--- src/rtl/add32_pipe.sv ---
`timescale 1ns/1ps
// add32_pipe: two-stage pipelined 32-bit adder/subtractor with valid/ready on both sides.
// Stage 1 resolves the low half through 4-bit group lookahead; stage 2 finishes the high half and flags.
module add32_pipe (
   input  logic        clk,
   input  logic        rst_n,
   input  logic        in_valid,
   output logic        in_ready,
   input  logic [31:0] a,
   input  logic [31:0] b,
   input  logic        sub,
   output logic        out_valid,
   input  logic        out_ready,
   output logic [31:0] sum,
   output logic        cout,
   output logic        ovf,
   output logic        zero
);

   logic [31:0] bx;
   logic [15:0] p_lo, g_lo, bit_c, sum_lo_d;
   logic [3:0]  grp_g, grp_p;
   logic [3:0]  grp_c;
   logic        c16_d;

   logic        s1_valid_q, s1_valid_d;
   logic [15:0] sum_lo_q, a_hi_q, bx_hi_q;
   logic        c16_q;

   logic        s2_valid_q, s2_valid_d;
   logic [31:0] sum_q, sum_d;
   logic        cout_q, ovf_q, zero_q;
   logic [15:0] sum_hi_d;
   logic        c31_d, c32_d;

   logic        s1_load, s2_load;

   assign bx   = sub ? ~b : b;
   assign p_lo = a[15:0] ^ bx[15:0];
   assign g_lo = a[15:0] & bx[15:0];

   generate
      for (genvar gi = 0; gi < 4; gi++) begin : g_group
         assign grp_g[gi] = g_lo[4*gi+3]
                          | (p_lo[4*gi+3] & g_lo[4*gi+2])
                          | (p_lo[4*gi+3] & p_lo[4*gi+2] & g_lo[4*gi+1])
                          | (p_lo[4*gi+3] & p_lo[4*gi+2] & p_lo[4*gi+1] & g_lo[4*gi]);
         assign grp_p[gi] = &p_lo[4*gi+3:4*gi];
      end
   endgenerate

   // Flattened lookahead: every group carry depends only on group G/P and the carry-in.
   always_comb begin
      grp_c[0] = sub;
      grp_c[1] = grp_g[0] | (grp_p[0] & sub);
      grp_c[2] = grp_g[1] | (grp_p[1] & grp_g[0]) | (grp_p[1] & grp_p[0] & sub);
      grp_c[3] = grp_g[2] | (grp_p[2] & grp_g[1]) | (grp_p[2] & grp_p[1] & grp_g[0])
               | (grp_p[2] & grp_p[1] & grp_p[0] & sub);
      c16_d    = grp_g[3] | (grp_p[3] & grp_c[3]);
   end

   generate
      for (genvar gi = 0; gi < 16; gi++) begin : g_bit
         if (gi % 4 == 0) begin : g_head
            assign bit_c[gi] = grp_c[gi/4];
         end else begin : g_ripple
            assign bit_c[gi] = g_lo[gi-1] | (p_lo[gi-1] & bit_c[gi-1]);
         end
         assign sum_lo_d[gi] = p_lo[gi] ^ bit_c[gi];
      end
   endgenerate

   // Carry into bit 31 recovered from the sum bit: s31 = a31 ^ bx31 ^ c31.
   always_comb begin
      {c32_d, sum_hi_d} = {1'b0, a_hi_q} + {1'b0, bx_hi_q} + {16'd0, c16_q};
      c31_d             = a_hi_q[15] ^ bx_hi_q[15] ^ sum_hi_d[15];
      sum_d             = {sum_hi_d, sum_lo_q};
   end

   assign in_ready = !s1_valid_q || !s2_valid_q || out_ready;
   assign s1_load  = in_valid && in_ready;
   assign s2_load  = s1_valid_q && (!s2_valid_q || out_ready);

   always_comb begin
      s1_valid_d = s1_valid_q;
      if (s1_load)
         s1_valid_d = 1'b1;
      else if (s2_load)
         s1_valid_d = 1'b0;

      s2_valid_d = s2_valid_q;
      if (s2_load)
         s2_valid_d = 1'b1;
      else if (out_ready)
         s2_valid_d = 1'b0;
   end

   always_ff @(posedge clk or negedge rst_n) begin
      if (!rst_n) begin
         s1_valid_q <= 1'b0;
         sum_lo_q   <= '0;
         c16_q      <= 1'b0;
         a_hi_q     <= '0;
         bx_hi_q    <= '0;
         s2_valid_q <= 1'b0;
         sum_q      <= '0;
         cout_q     <= 1'b0;
         ovf_q      <= 1'b0;
         zero_q     <= 1'b0;
      end else begin
         s1_valid_q <= s1_valid_d;
         s2_valid_q <= s2_valid_d;
         if (s1_load) begin
            sum_lo_q <= sum_lo_d;
            c16_q    <= c16_d;
            a_hi_q   <= a[31:16];
            bx_hi_q  <= bx[31:16];
         end
         if (s2_load) begin
            sum_q  <= sum_d;
            cout_q <= c32_d;
            ovf_q  <= c31_d ^ c32_d;
            zero_q <= ~|sum_d;
         end
      end
   end

   assign out_valid = s2_valid_q;
   assign sum       = sum_q;
   assign cout      = cout_q;
   assign ovf       = ovf_q;
   assign zero      = zero_q;

endmodule
--- config.mk ---
export PLATFORM = ihp-sg13g2
export DESIGN_NAME = add32_pipe
export DESIGN_NICKNAME = d
export VERILOG_FILES = /design/src/rtl/add32_pipe.sv
export SDC_FILE = /design/constraint.sdc
export NUM_CORES = 1
export LEC_CHECK = 0
export ABC_AREA = 1
export BUFFER_PORTS_ARGS = -buffer_cell sg13g2_buf_2
export CORE_ASPECT_RATIO = 1.25
export CORE_MARGIN = 25
export CORE_UTILIZATION = 55
export DETAILED_ROUTE_END_ITERATION = 8
export GPL_TIMING_DRIVEN = 1
export HOLD_SLACK_MARGIN = 0.03
export PLACE_DENSITY_LB_ADDON = 0.05
export SYNTH_ARGS = -nofsm -noshare
export SYNTH_HDL_FRONTEND = slang
export SYNTH_SLANG_ARGS = --single-unit
--- constraint.sdc ---
create_clock -name clk -period 4.1 [get_ports clk]
set_input_delay 0.41 -clock clk [delete_from_list [all_inputs] [get_ports clk]]
set_output_delay 0.41 -clock clk [all_outputs]
set_load 0.01 [all_outputs]
==> results.sh, run 1 <==
export IMPL_outcome="complete, but fails checks"
export IMPL_failing_checks="max-fanout violations"
export IMPL_place_hpwl_um=13200
export IMPL_critical_path_slowest_cell="sg13g2_buf_1"
export IMPL_grt_setup_unrepaired="no"
export IMPL_cts_repair_resized=0
export IMPL_setup_violations_final=0
export IMPL_compound_gate_portion_of_the_synthesized_area_pct=8.07
export IMPL_synth_top_area_share_pct=49.7
export IMPL_gp_congestion=0.524
export IMPL_routed_via_count=3685
export IMPL_worstMarginPinSlew_ps=290
export IMPL_cts_post_setup_buffers_inserted=0
export IMPL_report_final_hold_viol_count=0
export IMPL_global_route_wire_length_before_repair_um=25100
export IMPL_syn_avg_cell_area_sq_um=16.3
export IMPL_hold_path_class="in -> reg"
export IMPL_synthesis_yosys_warnings=1
export IMPL_post_synth_mux_area_share_pct=5.35
export IMPL_drt_first_iter_violations=171
export IMPL_synthFlopType="sg13g2_dfrbpq_1"
export IMPL_count_of_final_max_slew_check_failures=0
export IMPL_max_cap_violations=0
export IMPL_synth_area_sq_um=8480
export IMPL_die_height_um=189
export IMPL_viasPerCell=5.49
export IMPL_cellLeakagePower_uw=0.372
export IMPL_global_routing_usage_summed_across_all_routing_layers_pct=7.39
export IMPL_placement_rows=36
export IMPL_critPathRequiredTime_ps=4320
export IMPL_tritoncts_num_buffers=17
export IMPL_synth_area_top_cells="sg13g2_dfrbpq_1 (50%), sg13g2_nand2_1 (8.1%), sg13g2_xnor2_1 (6.7%)"
export IMPL_syn_inst=519
export IMPL_ctsRootBufferMaster="sg13g2_buf_4"
export IMPL_residual_drc=0
export IMPL_max_slew_margin_rel_pct=88.4
export IMPL_syn_num_nets=588
export IMPL_synth_most_common_cell="sg13g2_nand2_1"
export IMPL_placed_cell_area_sq_um=9550
export IMPL_antenna_diode_count=0
export IMPL_clk_transition_reported_paths_ps=40
export IMPL_share_of_power_burned_in_combinational_logic_pct=23.8
export IMPL_postCtsHoldBufs=0
export IMPL_p_seq_share_pct=57.3
export IMPL_clock_power_share_pct=18.9
export IMPL_ys_ff_latch=86
export IMPL_fanout_violations=1
export IMPL_start_kind="input port"
export IMPL_cp_max_fo=7
export IMPL_floorplan_die_width_um=161
export IMPL_path_buf_inv=2
export IMPL_cts_buffer_depth=2
export IMPL_synth_cell_types=26
export IMPL_finalSetupTns_ps=0
export IMPL_fin_nets=732
export IMPL_max_stage_delay_ps=190
export IMPL_cts_tree="done"
export IMPL_clk_latency_ps=340
export IMPL_placement_io_buffers=105
export IMPL_power_per_cell_area_nw_per_um2=271
export IMPL_synth_cells_most_frequent="sg13g2_nand2_1 (95), sg13g2_dfrbpq_1 (86), sg13g2_nor2_1 (42)"
export IMPL_drt_antenna_violating_nets=0
export IMPL_fp_dieArea_sq_um=30400
export IMPL_synth_seq_area_share_pct=49.7
export IMPL_fin_crit_sh_pct=54.3
export IMPL_drtPass1Iterations=6
export IMPL_average_wire_length_per_cell_after_detail_routing_um=23.6
export IMPL_grt_overflow=0
export IMPL_grt_antenna_before_repair=0
export IMPL_postRouteWirelength_um=15900
export IMPL_intPower_uw=2060
export IMPL_fmaxAchievable_mhz=449
export IMPL_final_layout_size_suffix_gt1_share_pct=23.0
export IMPL_arrival_ps=2450
export IMPL_first_global_vias=3921
export IMPL_worst_clock_skew_ps=4.57
export IMPL_area_delta_synth_final_pct=17.9
export IMPL_power_switching_uw=649
export IMPL_criticalPathCategory="in -> reg"
export IMPL_power_ir_vdd_worst_mv=2.96
export IMPL_top_level_ports=106
export IMPL_initial_utilization_pct=56.4
export IMPL_yosys_area_share_simple_pct=20.1
export IMPL_cts_sinks=86
export IMPL_cts_htree_levels=4
export IMPL_cp_end_kind="flop"
export IMPL_synth_area_leader_cell="sg13g2_dfrbpq_1"
export IMPL_synthXorXnorAreaFrac_pct=12.7
export IMPL_path_common_cell="sg13g2_nand2_2"
export IMPL_crit_family="simple AND/OR/NAND/NOR gates"
export IMPL_placeableCoreArea_sq_um=15000
export IMPL_finalInstanceArea_sq_um=10000
export IMPL_switching_share_pct=24.0
export IMPL_grt_max_degree=17
export IMPL_layout_min_cycle_time_ps=2230
export IMPL_num_tap_cells=0
export IMPL_synth_comb_area_leader="simple AND/OR/NAND/NOR gates"
-- tightest hold or removal path, cell delays in order --
cell and delay (ps):
sg13g2_buf_2 50, sg13g2_nor2_1 40, sg13g2_a21oi_1 40
-- layer usage --
layer	wire length, um	global-route usage [%]	vias up
Metal3	6670	11.1	56
Metal2	8890	19.3	1594
Metal1	-	-	2033
Metal4	288	0	2
Metal5	20	0	-
-- per-stage QoR --
step	total power [uW]	worst slack [ps]	hold slack (ps)	std cells	util [%]
3_5_place_dp	2210	1520	288	644	63.6
4_1_cts	2740	1880	236	671	66.5
3_3_place_gp	2190	1630	278	644	63.6
6_report	2710	1870	253	671	66.5
5_1_grt	2860	1660	213	671	66.5
2_1_floorplan	1950	1990	276	519	-
-- flip-flops by register name (all words and copies together) (netlist names) --
name / cells
sum: 32
bx_hi_q: 16
out_valid: 1
c16_q: 1
ovf: 1
sum_lo_q: 16
cout: 1
s1_valid_q: 1
a_hi_q: 16
zero: 1
-- path summary, 6_finish.rpt --
kind                       depth (start not counted)              startpoint                  endpoint  slack (ps)
max                                               30                     sub  sum_lo_q[15]$_DFFE_PN0P_        1870
min                                                3                   a[19]     a_hi_q[3]$_DFFE_PN0P_         250
min in group asynchronous                          1                   rst_n          cout$_DFFE_PN0P_         310
max reg2reg                                       24  bx_hi_q[0]$_DFFE_PN0P_          zero$_DFFE_PN0P_        1940
max in group asynchronous                          5                   rst_n       sum[11]$_DFFE_PN0P_        2830
min reg2reg                                        2     sum[14]$_DFFE_PN0P_       sum[14]$_DFFE_PN0P_         300
-- cell families after synthesis --
family          Yosys count
simple gates            207
buf+inv                  54
compound gates           73
flops                    86
mux                      25
xor+xnor                 74
-- placed cells by master (no fill, tap or decap), drive strengths merged, types with 3 or more instances in the layout --
cell type / synthesis / final
xnor2: 39 / 39
nand2b: 9 / 9
nor3: 3 / 3
nor2: 42 / 42
nand2: 123 / 123
dfrbpq: 86 / 86
mux2: 25 / 25
buf: 18 / 160
nor4: 5 / 5
a21oi: 33 / 33
inv: 36 / 46
nand3: 16 / 16
o21ai: 38 / 38
xor2: 35 / 35
nor2b: 5 / 5
-- cell type report --
type                       instances  area (sq um)
sequential                        86          4210
inverter                          36           196
multi-input combinational        379          3910
fill                             766          5030
clock inverter                    10          54.4
timing repair buffer             143          1230
clock buffer                      17           392
-- power groups by stage --
stage	clock [uW]	sequential, uW	combinational [uW]
final	512	1550	643
after global routing	563	1570	720
after CTS	528	1550	653
after detailed placement	0	1560	651
after global placement	0	1560	631
after floorplan	0	1570	381
(Power assumes the default switching activity.)
==> run 2: changes to the inputs <==
- ABC_AREA: 1 -> 0
- clock period: 4.1 -> 2.1 ns (I/O delays scaled with it)
==> run 2 against run 1 <==
Effect of this change: the run still ends with max-fanout violations unresolved; clock skew up 5.9 ps; via count is 36% higher; critical path depth fell by 18; worst hold slack worse by 160 ps; sequential cell count did not move; clock power grew to 3.2 times the previous value; synthesized area up 22%; wire length is 26% higher; count of clock-buffer cells in the layout did not move; register-to-register slack lost 1800 ps; sequential power up 94%; critical path type is now reg -> reg; largest power group unchanged.
==> results.sh, run 2 <==
export IMPL_fin_crit_sh_pct=91.9
export IMPL_grt_max_degree=17
export IMPL_max_cap_violations=0
export IMPL_synth_top_area_share_pct=40.8
export IMPL_setup_violations_final=0
export IMPL_timing_hold_worst_start="in_valid"
export IMPL_synth_cell_types=33
export IMPL_share_of_power_burned_in_combinational_logic_pct=22.8
export IMPL_cts_htree_levels=4
export IMPL_commonest_cells_after_routing_fill_and_taps_aside="sg13g2_buf_2 (115), sg13g2_nand2_1 (88), sg13g2_dfrbpq_1 (86)"
export IMPL_criticalPathCategory="reg -> reg"
export IMPL_sum_of_metal3_wire_segment_lengths_after_detailed_routing_um=7530
export IMPL_routed_via_count=5008
export IMPL_arrival_ps=2100
export IMPL_worstMarginPinSlew_ps=301
export IMPL_start_kind="flop"
export IMPL_crit_reg2reg_launch="bx_hi_q[0]$_DFFE_PN0P_"
export IMPL_power_per_cell_area_nw_per_um2=493
export IMPL_layout_cells_most_common="sg13g2_buf_2"
export IMPL_cts_sinks=86
export IMPL_max_slew_margin_rel_pct=88.0
export IMPL_grt_overflow=0
export IMPL_synth_area_top_cells="sg13g2_dfrbpq_1 (41%), sg13g2_xnor2_1 (9.6%), sg13g2_mux2_1 (6.9%)"
export IMPL_clk_latency_ps=300
export IMPL_finalInstanceArea_sq_um=12300
export IMPL_dr_wl_metal4_um=594
export IMPL_postCtsHoldBufs=0
export IMPL_grt_antenna_before_repair=0
export IMPL_viasPerCell=5.96
export IMPL_cp_end_kind="flop"
export IMPL_synthesis_yosys_warnings=1
export IMPL_top_level_ports=106
export IMPL_synth_seq_area_share_pct=40.8
export IMPL_metal2Wirelength_um=11900
export IMPL_placed_cells=811
export IMPL_timing_reg2reg_worst_path_depth=12
export IMPL_fin_worst_hold_slack_ps=88.5
export IMPL_synth_most_common_cell="sg13g2_nand2_1"
export IMPL_syn_num_nets=746
export IMPL_placeableCoreArea_sq_um=18400
export IMPL_synthFlopType="sg13g2_dfrbpq_1"
export IMPL_fanout_violations=1
export IMPL_antenna_diode_count=0
export IMPL_fmaxAchievable_mhz=518
export IMPL_cp_max_fo=6
export IMPL_largest_reg_flops=32
export IMPL_worstHoldPathCells=2
export IMPL_first_global_vias=4887
export IMPL_final_layout_size_suffix_gt1_share_pct=16.2
export IMPL_drt_antenna_violating_nets=0
export IMPL_cts_tree="done"
export IMPL_postRouteWirelength_um=20100
export IMPL_switching_share_pct=23.5
export IMPL_placed_cell_area_sq_um=11400
export IMPL_power_switching_uw=1420
export IMPL_cp_startpoint="bx_hi_q[0]$_DFFE_PN0P_"
export IMPL_fin_nets=901
export IMPL_tritoncts_num_buffers=17
export IMPL_die_height_um=203
export IMPL_placement_rows=40
export IMPL_placement_io_buffers=105
export IMPL_critPathRequiredTime_ps=2270
export IMPL_gr_usage_metal4_pct=0.0251
export IMPL_ys_ff_latch=86
export IMPL_layout_min_cycle_time_ps=1930
export IMPL_outcome="complete, but fails checks"
export IMPL_worst_clock_skew_ps=10.5
export IMPL_fp_dieArea_sq_um=35100
export IMPL_num_tap_cells=0
export IMPL_report_final_hold_viol_count=0
export IMPL_syn_avg_cell_area_sq_um=15.2
export IMPL_synth_cells_most_frequent="sg13g2_nand2_1 (88), sg13g2_dfrbpq_1 (86), sg13g2_o21ai_1 (75)"
export IMPL_cellLeakagePower_uw=0.461
export IMPL_area_delta_synth_final_pct=18.8
export IMPL_ctsRootBufferMaster="sg13g2_buf_8"
export IMPL_average_wire_length_per_cell_after_detail_routing_um=23.9
export IMPL_synth_area_sq_um=10300
export IMPL_use_metal2_pct=21.7
export IMPL_grt_setup_unrepaired="no"
export IMPL_global_route_wire_length_before_repair_um=31500
export IMPL_global_route_usage_metal3_pct=10.5
export IMPL_clock_power_share_pct=27.4
export IMPL_power_ir_vdd_worst_mv=8.67
export IMPL_hold_path_class="in -> reg"
export IMPL_drtPass1Iterations=4
export IMPL_clk_transition_reported_paths_ps=30
export IMPL_syn_inst=677
export IMPL_count_of_final_max_slew_check_failures=0
export IMPL_synth_area_leader_cell="sg13g2_dfrbpq_1"
export IMPL_initial_utilization_pct=56.0
export IMPL_global_routing_usage_summed_across_all_routing_layers_pct=7.77
export IMPL_failing_checks="max-fanout violations"
export IMPL_cts_buffer_depth=2
export IMPL_drt_first_iter_violations=398
export IMPL_p_seq_share_pct=49.7
export IMPL_intPower_uw=4620
export IMPL_residual_drc=0
export IMPL_place_hpwl_um=16600
export IMPL_top_usage_layer="Metal2"
export IMPL_floorplan_die_width_um=173
export IMPL_gp_congestion=0.525
export IMPL_fillCellCount=950
export IMPL_final_cells=840
[run 2: final timing paths]
| check | slack [ps] | end |
|---|---|---|
| setup / recovery | 170 | zero$_DFFE_PN0P_ |
| hold / removal | 90 | s1_valid_q$_DFFE_PN0P_ |
| setup reg to reg | 170 | zero$_DFFE_PN0P_ |
| hold reg to reg | 280 | sum[25]$_DFFE_PN0P_ |
| max in group asynchronous | 1370 | bx_hi_q[14]$_DFFE_PN0P_ |
| min in group asynchronous | 260 | a_hi_q[9]$_DFFE_PN0P_ |
[run 2: cells by family (layout without fill, tap and decap cells)]
| group | count (synthesis) | after routing | share of synthesized area [%] |
|---|---|---|---|
| compound gates | 145 | 145 | 13.6 |
| xor+xnor | 90 | 90 | 12.7 |
| buf+inv | 72 | 235 | 5.31 |
| flops | 86 | 86 | 40.8 |
| mux | 41 | 41 | 7.59 |
| simple gates | 243 | 243 | 20.1 |
[run 2: power groups by stage]
stage	clock network, uW	registers, uW	logic, uW
global route	1740	3050	1540
CTS	1680	3020	1400
floorplan	0	3000	883
detailed placement	0	3030	1390
global placement	0	3020	1350
finish	1660	3010	1380
[run 2: per-stage QoR]
step	setup WS [ps]	total power [uW]	setup TNS [ps]	util, %
2_1_floorplan	-56.4	3890	-56.4	-
6_report	170	6050	0	66.5
3_5_place_dp	-104	4420	-352	62.0
3_3_place_gp	-9.94	4370	-9.94	62.0
4_1_cts	196	6100	0	66.4
5_1_grt	1.15	6330	0	66.5
[run 2: what timing repair did]
action,4_1_cts,5_1_grt
endpoints found under the setup margin,0,4
setup buffers,0,2
resized for setup,0,1
[run 2: worst max-delay path, cell delays in order, from the launching register on]
cell	delay (ps)
sg13g2_dfrbpq_1	230
sg13g2_nor2_1	60
sg13g2_nor2_1	90
sg13g2_a221oi_1	100
sg13g2_buf_2	120
sg13g2_or2_1	140
sg13g2_a21oi_1	140
sg13g2_a21oi_1	100
sg13g2_nor2_1	140
sg13g2_mux2_1	190
sg13g2_nor4_1	230
sg13g2_nand4_1	160
sg13g2_o21ai_1	90
[run 2: cell type report]
class	instances	area, sq um	share of cell area (%)
Clock buffer	17	749	6.11
Clock inverter	10	54.4	0.444
Inverter	25	136	1.11
Multi-Input combinational cell	519	5570	45.4
Sequential cell	86	4210	34.4
Timing Repair Buffer	183	1540	12.5
[run 2: layer usage]
metal	up-vias	part of all wire, %
Metal4	2	3.0
Metal1	2691	-
Metal3	120	38
Metal2	2195	59
Metal5	-	0.010
==> run 3: changes to the inputs <==
- RECOVER_POWER: unset -> 25
==> run 3 against run 2 <==
Effect of this change: wire length is essentially flat; fmax grew 0.17%; critical path depth is the same; design area is essentially flat; critical path type unchanged; the flow still finishes with violations (max-fanout violations).
==> results.sh, run 3 (synthesized netlist as in run 2, its figures left out) <==
export IMPL_drt_antenna_violating_nets=0
export IMPL_tritoncts_num_buffers=17
export IMPL_max_slew_margin_rel_pct=87.9
export IMPL_fmaxAchievable_mhz=519
export IMPL_power_per_cell_area_nw_per_um2=494
export IMPL_cts_tree="done"
export IMPL_placement_rows=40
export IMPL_grt_setup_unrepaired="no"
export IMPL_timing_reg2reg_worst_path_depth=12
export IMPL_routed_via_count=5006
export IMPL_crit_reg2reg_launch="bx_hi_q[0]$_DFFE_PN0P_"
export IMPL_max_cap_violations=0
export IMPL_post_route_worst_setup_slack_ps=173
export IMPL_layout_cells_most_common="sg13g2_buf_2"
export IMPL_viasPerCell=5.96
export IMPL_hold_path_class="in -> reg"
export IMPL_first_global_vias=4887
export IMPL_area_delta_synth_final_pct=18.7
export IMPL_ctsRootBufferMaster="sg13g2_buf_8"
export IMPL_cellLeakagePower_uw=0.460
export IMPL_count_of_final_max_slew_check_failures=0
export IMPL_grt_max_degree=17
export IMPL_failing_checks="max-fanout violations"
export IMPL_residual_drc=0
export IMPL_largest_reg_flops=32
export IMPL_criticalPathCategory="reg -> reg"
export IMPL_layout_min_cycle_time_ps=1930
export IMPL_initial_utilization_pct=56.0
export IMPL_cts_htree_levels=4
export IMPL_post_place_ws_ps=-104
export IMPL_drtPass1Iterations=4
export IMPL_commonest_cells_after_routing_fill_and_taps_aside="sg13g2_buf_2 (112), sg13g2_nand2_1 (88), sg13g2_dfrbpq_1 (86)"
export IMPL_cp_end_kind="flop"
export IMPL_cp_startpoint="bx_hi_q[0]$_DFFE_PN0P_"
export IMPL_gp_congestion=0.525
export IMPL_worst_clock_skew_ps=10.4
export IMPL_place_hpwl_um=16600
export IMPL_fillCellCount=951
export IMPL_global_route_wire_length_before_repair_um=31500
export IMPL_placement_io_buffers=105
export IMPL_grt_overflow=0
export IMPL_fanout_violations=1
export IMPL_outcome="complete, but fails checks"
export IMPL_reg2reg_setup_slack_ps=170
export IMPL_postRouteWirelength_um=20100
export IMPL_floorplan_die_width_um=173
export IMPL_clk_latency_ps=300
export IMPL_cts_sinks=86
export IMPL_arrival_ps=2090
export IMPL_power_ir_vdd_worst_mv=8.67
export IMPL_num_tap_cells=0
export IMPL_worst_setup_path_endpoint="zero$_DFFE_PN0P_"
export IMPL_global_routing_usage_summed_across_all_routing_layers_pct=7.77
export IMPL_drt_first_iter_violations=396
export IMPL_critPathRequiredTime_ps=2270
export IMPL_start_kind="flop"
export IMPL_report_final_hold_viol_count=0
export IMPL_top_level_ports=106
export IMPL_worstMarginPinSlew_ps=304
export IMPL_fin_nets=901
export IMPL_fin_crit_sh_pct=91.8
export IMPL_grt_antenna_before_repair=0
export IMPL_antenna_diode_count=0
export IMPL_average_wire_length_per_cell_after_detail_routing_um=23.9
export IMPL_fp_dieArea_sq_um=35100
export IMPL_clk_transition_reported_paths_ps=30
export IMPL_cts_buffer_depth=2
export IMPL_placeableCoreArea_sq_um=18400
export IMPL_finalSetupTns_ps=0
export IMPL_setup_violations_final=0
export IMPL_regToRegEndpoint="zero$_DFFE_PN0P_"
export IMPL_postCtsHoldBufs=0
export IMPL_cp_max_fo=6
export IMPL_final_layout_size_suffix_gt1_share_pct=15.8
export IMPL_die_height_um=203
run 3: routing by layer:
layer   wire length, um  up-vias  GRT usage, %  part of all wire (%)
Metal5                2        -             0                 0.010
Metal4              595        2        0.0251                   3.0
Metal3             7520      122          10.5                    38
Metal2            11900     2190          21.7                    60
Metal1                -     2692             -                     -
run 3: area by class of cell:
class                      count  area [sq um]  share of cell area (%)
timing repair buffer         183          1530                    12.5
multi-input combinational    519          5570                    45.5
inverter                      25           136                    1.11
clock buffer                  17           749                    6.11
clock inverter                10          54.4                   0.444
sequential                    86          4210                    34.4
run 3: worst max-delay path, stage by stage (launching register included):
cell and delay [ps]:
sg13g2_dfrbpq_1 230, sg13g2_nor2_1 60, sg13g2_nor2_1 90, sg13g2_a221oi_1 100, sg13g2_buf_2 120, sg13g2_or2_1 140, sg13g2_a21oi_1 140, sg13g2_a21oi_1 100
sg13g2_nor2_1 140, sg13g2_mux2_1 190, sg13g2_nor4_1 230, sg13g2_nand4_1 160, sg13g2_o21ai_1 90
run 3: repair_timing:
item | in CTS | in global routing
setup buffers | 0 | 2
endpoints found under the setup margin | 0 | 4
gates resized for setup | 0 | 1
run 3: report_power, final:
| group | switching [uW] | total (uW) | internal, uW |
|---|---|---|---|
| clock | 505 | 1660 | 1150 |
| combinational | 704 | 1380 | 676 |
| sequential | 214 | 3010 | 2800 |
run 3: how the worst min path moves through the flow:
stage,slack [ps],endpoint,startpoint,depth (start not counted)
floorplan,270,sum_lo_q[13]$_DFFE_PN0P_,sum_lo_q[13]$_DFFE_PN0P_,2
global route,70,a_hi_q[6]$_DFFE_PN0P_,a[22],2
global placement,270,sum[25]$_DFFE_PN0P_,sum[25]$_DFFE_PN0P_,2
detailed placement,280,sum[25]$_DFFE_PN0P_,sum[25]$_DFFE_PN0P_,2
CTS,70,s1_valid_q$_DFFE_PN0P_,in_valid,2
finish,90,s1_valid_q$_DFFE_PN0P_,in_valid,2
run 3: metrics by stage:
stage               cells  hold slack [ps]  total power (uW)  utilization, %  cell area [sq um]
floorplan             677              272              3890               -              10300
global placement      811              270              4370            62.0              11400
detailed placement    811              275              4420            62.0              11400
CTS                   838             73.9              6100            66.4              12200
global route          840             68.8              6330            66.5              12300
finish                840             88.5              6050            66.5              12300
